`config.mk`:
```
export PLATFORM = asap7
export DESIGN_NAME = result_writeback
export DESIGN_NICKNAME = d
export VERILOG_FILES = /design/src/rtl/result_writeback_pkg.sv /design/src/rtl/result_writeback_rq_lane.sv /design/src/rtl/result_writeback.sv
export SDC_FILE = /design/constraint.sdc
export NUM_CORES = 2
export LEC_CHECK = 0
export ABC_AREA = 1
export BUFFER_PORTS_ARGS = -buffer_cell BUFx2_ASAP7_75t_R
export CAP_MARGIN = 20
export CORE_UTILIZATION = 30
export CORNER = BC
export DETAILED_ROUTE_END_ITERATION = 10
export SETUP_SLACK_MARGIN = 5.0
export SLEW_MARGIN = 25
export SYNTH_ARGS = -nofsm -noshare
export SYNTH_HDL_FRONTEND = slang
export SYNTH_SLANG_ARGS = --single-unit
export TNS_END_PERCENT = 1
```
`constraint.sdc`:
```
# times in ps, capacitances in fF
create_clock -name clk -period 1145 [get_ports clk]
set_clock_uncertainty 20 [all_clocks]
set_input_delay 57.25 -clock clk [delete_from_list [all_inputs] [get_ports clk]]
set_output_delay 57.25 -clock clk [all_outputs]
set_load 0.5 [all_outputs]
```
`src/rtl/result_writeback_pkg.sv`:
```
// Shared types and constants for the result write-back stage: widths, FSM
// encoding, saturation limits and the lane slicing helper.
package result_writeback_pkg;

   localparam int PARTIAL_SUM_BW = 20;
   localparam int NUM_PE_ROWS    = 8;
   localparam int OUT_BW         = 8;
   localparam int ADDRESSSIZE    = 10;
   localparam int FIFO_DEPTH     = 4;
   localparam int SHIFT_BW       = 5;

   localparam int IN_W   = PARTIAL_SUM_BW * NUM_PE_ROWS;
   localparam int WORD_W = OUT_BW * NUM_PE_ROWS;
   localparam int PTR_W  = $clog2(FIFO_DEPTH);

   // Limits are held at the widened intermediate width so the clamp compares need no casts.
   localparam logic signed [PARTIAL_SUM_BW:0] SAT_MAX = (PARTIAL_SUM_BW+1)'(2**(OUT_BW-1) - 1);
   localparam logic signed [PARTIAL_SUM_BW:0] SAT_MIN = (PARTIAL_SUM_BW+1)'(-(2**(OUT_BW-1)));

   typedef enum logic [1:0] {
      ST_IDLE   = 2'd0,
      ST_ACTIVE = 2'd1,
      ST_DRAIN  = 2'd2,
      ST_DONE   = 2'd3
   } state_t;

   function automatic logic [PARTIAL_SUM_BW-1:0] lane_slice(input logic [IN_W-1:0] vec,
                                                            input int lane);
      return vec[lane*PARTIAL_SUM_BW +: PARTIAL_SUM_BW];
   endfunction

endpackage

```
`src/rtl/result_writeback_rq_lane.sv`:
```
// Combinational requantiser for one lane: optional ReLU, rounding arithmetic
// right shift, then saturation to the signed output width.
module rq_lane
   import result_writeback_pkg::*;
(
   input  logic [PARTIAL_SUM_BW-1:0] x,
   input  logic                      relu_en,
   input  logic [SHIFT_BW-1:0]       shift,
   output logic [OUT_BW-1:0]         y
);

   logic signed [PARTIAL_SUM_BW:0] ext;
   logic signed [PARTIAL_SUM_BW:0] rnd;
   logic signed [PARTIAL_SUM_BW:0] sum;
   logic signed [PARTIAL_SUM_BW:0] r;

   // One extra bit of headroom keeps the rounding add from wrapping at the positive extreme.
   always_comb begin
      ext = {x[PARTIAL_SUM_BW-1], x};
      if (relu_en && x[PARTIAL_SUM_BW-1]) begin
         ext = '0;
      end
      rnd = '0;
      if (shift != '0) begin
         rnd = (PARTIAL_SUM_BW+1)'(1) << (shift - SHIFT_BW'(1));
      end
      sum = ext + rnd;
      r   = sum >>> shift;
      if (r > SAT_MAX) begin
         y = SAT_MAX[OUT_BW-1:0];
      end else if (r < SAT_MIN) begin
         y = SAT_MIN[OUT_BW-1:0];
      end else begin
         y = r[OUT_BW-1:0];
      end
   end

endmodule

```
`src/rtl/result_writeback.sv`:
```
// Requantises multiplier result vectors, packs the lanes into one word and
// writes them to consecutive unified-buffer addresses through a small FIFO.
module result_writeback
   import result_writeback_pkg::*;
(
   input  logic                   clk,
   input  logic                   rstn,
   input  logic                   start,
   input  logic [ADDRESSSIZE-1:0] base_addr,
   input  logic [ADDRESSSIZE-1:0] num_rows,
   input  logic                   relu_en,
   input  logic [SHIFT_BW-1:0]    shift,
   input  logic                   in_valid,
   input  logic [IN_W-1:0]        in_data,
   input  logic                   ub_grant,
   output logic                   ub_we,
   output logic [ADDRESSSIZE-1:0] ub_addr,
   output logic [WORD_W-1:0]      ub_wdata,
   output logic                   busy,
   output logic                   done,
   output logic                   overflow,
   output logic                   stray
);

   state_t state, state_next;

   logic [ADDRESSSIZE-1:0] base_q, rows_q, rx_cnt, wr_cnt;
   logic                   relu_q;
   logic [SHIFT_BW-1:0]    shift_q;

   logic [WORD_W-1:0] rq_word, rq_q;
   logic              rq_valid;

   logic [WORD_W-1:0] mem [FIFO_DEPTH];
   logic [PTR_W:0]    wr_ptr, rd_ptr;
   logic              fifo_empty, fifo_full, pop, push_ok;
   logic              accept, start_ok;

   for (genvar i = 0; i < NUM_PE_ROWS; i++) begin : g_lane
      rq_lane u_rq (
         .x       (lane_slice(in_data, i)),
         .relu_en (relu_q),
         .shift   (shift_q),
         .y       (rq_word[i*OUT_BW +: OUT_BW])
      );
   end

   // The extra pointer bit tells a full FIFO apart from an empty one.
   assign fifo_empty = (wr_ptr == rd_ptr);
   assign fifo_full  = (wr_ptr[PTR_W] != rd_ptr[PTR_W]) &&
                       (wr_ptr[PTR_W-1:0] == rd_ptr[PTR_W-1:0]);
   assign pop        = !fifo_empty && ub_grant;
   assign push_ok    = rq_valid && (!fifo_full || pop);
   assign accept     = (state == ST_ACTIVE) && in_valid;
   assign start_ok   = (state == ST_IDLE) && start;

   assign ub_we    = pop;
   assign ub_addr  = base_q + wr_cnt;
   assign ub_wdata = mem[rd_ptr[PTR_W-1:0]];
   assign busy     = (state == ST_ACTIVE) || (state == ST_DRAIN);

   always_comb begin
      state_next = state;
      case (state)
         ST_IDLE: begin
            if (start) begin
               state_next = (num_rows == '0) ? ST_DONE : ST_ACTIVE;
            end
         end
         ST_ACTIVE: begin
            if (in_valid && (rx_cnt + ADDRESSSIZE'(1) == rows_q)) begin
               state_next = ST_DRAIN;
            end
         end
         ST_DRAIN: begin
            if (!rq_valid && fifo_empty) begin
               state_next = ST_DONE;
            end
         end
         ST_DONE: state_next = ST_IDLE;
         default: state_next = ST_IDLE;
      endcase
   end

   always_ff @(posedge clk or negedge rstn) begin
      if (!rstn) begin
         state    <= ST_IDLE;
         base_q   <= '0;
         rows_q   <= '0;
         relu_q   <= 1'b0;
         shift_q  <= '0;
         rx_cnt   <= '0;
         wr_cnt   <= '0;
         rq_q     <= '0;
         rq_valid <= 1'b0;
         wr_ptr   <= '0;
         rd_ptr   <= '0;
         done     <= 1'b0;
         overflow <= 1'b0;
         stray    <= 1'b0;
         for (int i = 0; i < FIFO_DEPTH; i++) begin
            mem[i] <= '0;
         end
      end else begin
         state    <= state_next;
         done     <= (state == ST_DONE);
         rq_valid <= accept;
         if (accept) begin
            rq_q   <= rq_word;
            rx_cnt <= rx_cnt + ADDRESSSIZE'(1);
         end
         if (push_ok) begin
            mem[wr_ptr[PTR_W-1:0]] <= rq_q;
            wr_ptr                 <= wr_ptr + (PTR_W+1)'(1);
         end
         if (rq_valid && fifo_full && !pop) begin
            overflow <= 1'b1;
         end
         if (pop) begin
            rd_ptr <= rd_ptr + (PTR_W+1)'(1);
            wr_cnt <= wr_cnt + ADDRESSSIZE'(1);
         end
         if (start_ok) begin
            base_q   <= base_addr;
            rows_q   <= num_rows;
            relu_q   <= relu_en;
            shift_q  <= shift;
            rx_cnt   <= '0;
            wr_cnt   <= '0;
            overflow <= 1'b0;
            stray    <= 1'b0;
         end
         // A stray vector in the same cycle as start still marks the new job.
         if (in_valid && state != ST_ACTIVE) begin
            stray <= 1'b1;
         end
      end
   end

endmodule

```
# --- After elaboration in Yosys (flattened, before gate mapping) ---
# Cells that the tools add are included.
# Widths: inputs -> output; s select.
totals:
  regBits: 378
  input_bits: 191
  out_inout_bits: 79
  wordCells: 150
op_classes:
  addsub: 14
  order_cmp: 19
  n_eq_ne: 11
  shifts: 9
  n_mux: 44
  bitwise_logic: 2
  n_reduce_logical: 33
op_table:
  columns: ["operator", "n"]
  rows:
  - ["$bwmux 256", 1]
  - ["$mux 64", 3]
  - ["$mux 21", 9]
  - ["$add 21x21->21", 8]
  - ["$gt 21x8->1 const B", 8]
  - ["$lt 21x8->1 const B", 8]
  - ["$sshr 21x5->21", 8]
  - ["$bmux 64 s2", 1]
  - ["$demux 64 s2", 1]
  - ["$mux 8", 16]
  - ["$mux 10", 4]
  - ["$shl 1x5->21 const A", 1]
  - ["$add 10x1->10 const B", 2]
  - ["$logic_and 1x1->1", 19]
  - ["$add 10x10->10", 1]
  - ["$eq 10x10->1", 1]
  - ["$logic_not 10->1", 1]
  - ["$mux 2", 4]
  - ["$pmux 2 s4", 1]
  - ["$reduce_bool 2->1", 4]
  - ["$add 3x1->3 const B", 2]
  - ["$ge 3x3->1 const B", 2]
  - ["$ne 2x1->1 const B", 3]
  - ["$not 2->3", 2]
  - ["14 further kinds", 22]

# --- Depth between registers and ports, before layout ---
logic_depth:
  word_depth: 8
  depth_mapped: 28
  ltp_nobuf: 27

# --- Hierarchy ---
# From an unflattened synthesis, not the netlist that was laid out.
unflattened:
  cells_unflattened: 7715
  hier_area_um2: 874.071
modules_own_cells:
  columns: ["mod", "n_inst", "cells_each", "area_per_inst_um2", "seq_area_each_um2"]
  rows:
  - ["rq_lane", 8, 732, 75.131, 0.000]
  - ["result_writeback", 1, 1859, 273.025, 143.292]

# --- Worst setup path after synthesis ---
# Ideal clock, no wire load.
synth_path:
  path_type: "reg-to-reg"
  start: "register shift_q[1]"
  end: "register rq_q[24]"
  arrival_ps: 463.8
  required_time_ps: 1109.6
  path_slack_ps: 645.8
  path_stages_with_launch: 21
  path_buffers: 1
  path_cell_list: "DFFASRHQNx1 BUFx6f NOR2x1 NAND2x1 NOR2x1 FAx1 AOI21x1 OAI21x1 NOR3x1 OAI21x1 NAND2x1 AOI21x1 AND3x1 OAI21x1 NAND2x1 AOI21x1 NAND2x1 NOR2x1 NAND3x2 AOI21x1 OAI21x1"
synth_via:
  elab_chain_len: 8
  elab_cells_between_ends: 10
  classes_between: "2 x add/sub; 2 x order compare; 2 x shift; 3 x mux; 1 x reduce/logical"
synth_rtl:
  columns: ["element", "line_no", "source"]
  rows:
  - ["start, declared", "result_writeback.sv:29", "logic [SHIFT_BW-1:0] shift_q;"]
  - ["start signal, assigned", "result_writeback.sv:127", "shift_q <= shift;"]
  - ["$sub 5x1->5", "result_writeback_rq_lane.sv:25", "rnd = (PARTIAL_SUM_BW+1)'(1) << (shift - SHIFT_BW'(1));"]
  - ["$shl 1x5->21", "result_writeback_rq_lane.sv:25", null]
  - ["$mux 21", "result_writeback_rq_lane.sv:24", "if (shift != '0) begin"]
  - ["$add 21x21->21", "result_writeback_rq_lane.sv:27", "sum = ext + rnd;"]
  - ["$sshr 21x5->21 (*)", "result_writeback_rq_lane.sv:28", "r = sum >>> shift;"]
  - ["$lt 21x8->1", "result_writeback_rq_lane.sv:31", "end else if (r < SAT_MIN) begin"]
  - ["$mux 8", "result_writeback_rq_lane.sv:31", null]
  - ["$mux 8 (*)", "result_writeback_rq_lane.sv:29", "if (r > SAT_MAX) begin"]
  - ["end signal, assigned", "result_writeback.sv:109", "rq_q <= rq_word;"]
  - ["end, declared", "result_writeback.sv:31", "logic [WORD_W-1:0] rq_word, rq_q;"]
# Mark *: on every way between the ends. The rest lies on a longest branch, timed or not.
# A chain may end at the register's enable or synchronous reset.

# --- Worst setup path after layout ---
layout_path:
  start: "register shift_q[2]"
  end: "register rq_q[57]"
# The elaborated chain is that of the path after synthesis.

==> impl_metrics.env <==
export IMPL_drc=0
export IMPL_syn_area_per_cell_um2=0.1120
export IMPL_clk_path_buf_depth=3
export IMPL_rsz0062_at_grt="false"
export IMPL_slowest_delay_ps=66
export IMPL_crit_required_ps=1183
export IMPL_overflow=0
export IMPL_fin_tns_setup_ps=0
export IMPL_irDropWorstVdd_v=0.002714
export IMPL_wl_per_cell_um=2.794
export IMPL_crit_chain="BUFx6f, INVx4, BUFx6f, NAND3x1, NOR2x1, NAND2x1, INVx1, NOR2x1, NAND2x1, INVx1, NAND2x1, INVx1, AOI21x1, OA21x2, NAND2x2, NOR2x1, OAI21x1, NAND2x1, NAND2x1, NOR2x1, AOI21x1, AOI21x1, OAI21x1, OAI21x1"
export IMPL_end_kind="flop"
export IMPL_cts_tree="built"
export IMPL_cp_common_cell="NAND2x1"
export IMPL_cts_resized=0
export IMPL_routed_top_layer="M7"
export IMPL_wl_m3_mm=8.761
export IMPL_ant_nets=0
export IMPL_min_period_ps=798.1
export IMPL_regToRegSetupSlack_ps=347
export IMPL_m2Wirelength_mm=8.260
export IMPL_layout_drive_gt1_share_pct=20.40
export IMPL_io_buffers=269
export IMPL_grt_first_pass_wirelength_mm=28.47
export IMPL_leakagePower_nw=407.5
export IMPL_slew_violations=0
export IMPL_hold_viol=0
export IMPL_core_area_mm2=0.002240
export IMPL_clock_sinks=378
export IMPL_nets=6739
export IMPL_fillers=10780
export IMPL_post_cts_setup_buffer_count=0
export IMPL_setup_violations=0
export IMPL_vias_per_cell=7.629
export IMPL_fin_ws_ps=346.9
export IMPL_synth_area_um2=676.4
export IMPL_status="complete, no violations"
export IMPL_root_buffer="BUFx16f"
export IMPL_die_h_um=49.48
export IMPL_crit_path_max_fanout=68
export IMPL_cp_start_kind="flop"
export IMPL_drv_cap=0
export IMPL_cp_arrival_ps=836
export IMPL_drt_iter0_drc=1133
export IMPL_fmax_mhz=1253
export IMPL_rows=175
export IMPL_syn2layout_area_growth_pct=7.292
export IMPL_diodes=0
export IMPL_fin_crit_sh_pct=69.70
export IMPL_async_flop_share_pct=100.0
export IMPL_criticalPathCategory="flop to flop"
export IMPL_dieArea_mm2=0.002449
export IMPL_clock_latency_ps=67
export IMPL_wl_mm=19.52
export IMPL_ys_warnings_count=1
export IMPL_dr_wl_m4_mm=2.244
export IMPL_slowest_stage="NOR2x1"
export IMPL_ys_ff_latch=378
export IMPL_grt_max_degree=129
export IMPL_vias=53310
export IMPL_start_util_pct=30.19
export IMPL_synth_distinct_cells=47
export IMPL_fp_dieW_um=49.48
export IMPL_cts_buffers=21
export IMPL_syn_instance_count=6041
export IMPL_firstDrtPassIters=4
export IMPL_hold_class="input pin to asynchronous set/reset pin"
export IMPL_seq_area_frac_synth_pct=21.18
export IMPL_post_place_ws_ps=401.7
export IMPL_place_gp_congestion=0.6233
export IMPL_tightest_slew_ps=259.1
export IMPL_power_density_mw_per_mm2=8175
export IMPL_synth_flop_cell="DFFASRHQNx1"
export IMPL_cts_max_level=1
export IMPL_clk_pin_slew_ps=14
export IMPL_grtUsageTotal_pct=9.339
export IMPL_ios=270
export IMPL_dp_hpwl_mm=15.30
export IMPL_grt_pass1_vias=46320
export IMPL_slew_headroom_pct=19.02
## layer usage
| layer | vias up | global-route usage, % |
|---|---|---|
| M1 | 20210 | - |
| M2 | 29790 | 24.51 |
| M3 | 3114 | 17.50 |
| M4 | 195 | 2.796 |
| M5 | 6 | 0.8529 |
| M6 | 2 | 0 |
| M7 | - | 0 |
## repair_timing
item                                    CTS  global route
hold buffers                             81             1
endpoints found under the hold margin    84             8
endpoints found under the setup margin    0             0
## layout by cell type (no fill, tap or decap), types with 173 or more instances in the layout
cell / n
AO21x1: 541
XOR2x2: 173
DFFASRHQNx1: 378
AND2x2: 303
NAND2x1: 701
NOR2x1: 850
AOI21x1: 619
OAI21x1: 543
BUFx2: 353
TIEHIx1: 378
OA21x2: 239
INVx1: 827
## flip-flops by register name, summed over array words and instances, names as in the netlist, 2 cells and up
signal / cells
rd_ptr: 3
rx_cnt: 10
state: 2
shift_q: 5
rows_q: 10
mem: 256
wr_cnt: 10
base_q: 10
rq_q: 64
wr_ptr: 3
## metrics by stage
| stage | power (mW) | instances | util (%) | hold slack [ps] | area, um2 |
|---|---|---|---|---|---|
| after floorplan | 4.750 | 6418 | - | 20.35 | 692.9 |
| after global placement | 5.402 | 6858 | 31.47 | 26.55 | 704.9 |
| after detailed placement | 5.428 | 6861 | 31.49 | 26.80 | 705.5 |
| after CTS | 5.926 | 6980 | 32.29 | 2.745 | 723.4 |
| after global routing | 6.171 | 6988 | 32.40 | 8.595 | 725.7 |
| final | 5.933 | 6988 | 32.40 | 13.71 | 725.7 |
## kinds of logic (layout without fill, tap and decap cells)
kind of cell	Yosys count	count (layout)	synth area share (%)
other	1	378	0.006466
adders and majority gates	55	55	1.207
DFF	378	378	21.18
and+or+nand+nor	2148	2148	29.72
buffers and inverters	1172	1304	9.434
xor gates and xnor gates	199	199	4.720
AOI/OAI and AO/OA	2088	2088	33.73
## where the power goes
group          total (mW)  leakage, nW  internal (mW)  switching [mW]
clock network       0.473         11.7          0.288           0.186
registers            1.04         44.6          0.854           0.189
logic                4.42          351           1.76            2.66
## area by class of cell
type / instances / area (um2) / share of cell area (%)
tie cells: 378 / 16.53 / 2.278
clock inverters: 4 / 0.9477 / 0.1306
multi-input cells: 4490 / 469.4 / 64.68
repair buffers: 408 / 33.53 / 4.621
flip-flops and latches: 378 / 143.3 / 19.74
clock buffers: 34 / 11.04 / 1.521
inverters: 858 / 38.19 / 5.261
well taps: 438 / 12.77 / 1.760
## worst max-delay path, delay by kind of cell, from the launching register on
family	cells	cell delay [ps]
and+or+nand+nor	11	306
DFF	1	42
AOI/OAI and AO/OA	7	132
buffers and inverters	6	153
## final timing paths
path | start | end | cells past startpoint
min in group clk | shift[3] | shift_q[3]$_DFFE_PN0P_ | 4
min reg2reg | stray$_DFFE_PN0P_ | stray$_DFFE_PN0P_ | 2
min | rstn | mem[226]$_DFFE_PN0P_ | 4
max in group asynchronous | rstn | rq_q[25]$_DFFE_PN0P_ | 7
max reg2reg | shift_q[2]$_DFFE_PN0P_ | rq_q[57]$_DFFE_PN0P_ | 24
max | shift_q[2]$_DFFE_PN0P_ | rq_q[57]$_DFFE_PN0P_ | 24
## synth_stat cells, types with 15 or more instances
library cell	number	share of area, %
AND2x2	303	3.9
AND3x1	58	0.75
AO21x1	541	7.0
AO221x1	98	2.1
AOI21x1	619	11
BUFx2	232	2.5
BUFx3	35	0.45
BUFx5	27	0.47
DFFASRHQNx1	378	21
INVx1	830	5.4
INVx2	22	0.19
MAJx2	42	0.81
NAND2x1	701	9.1
NAND2x2	18	0.39
NAND3x1	86	2.0
NOR2x1	852	11
NOR2x2	20	0.43
NOR3x1	44	1.0
OA21x2	239	3.6
OAI21x1	543	9.4
OR2x2	15	0.19
OR3x1	19	0.25
XNOR2x2	25	0.59
XOR2x2	173	4.1
Note: power is estimated with default switching activity, not from simulation.
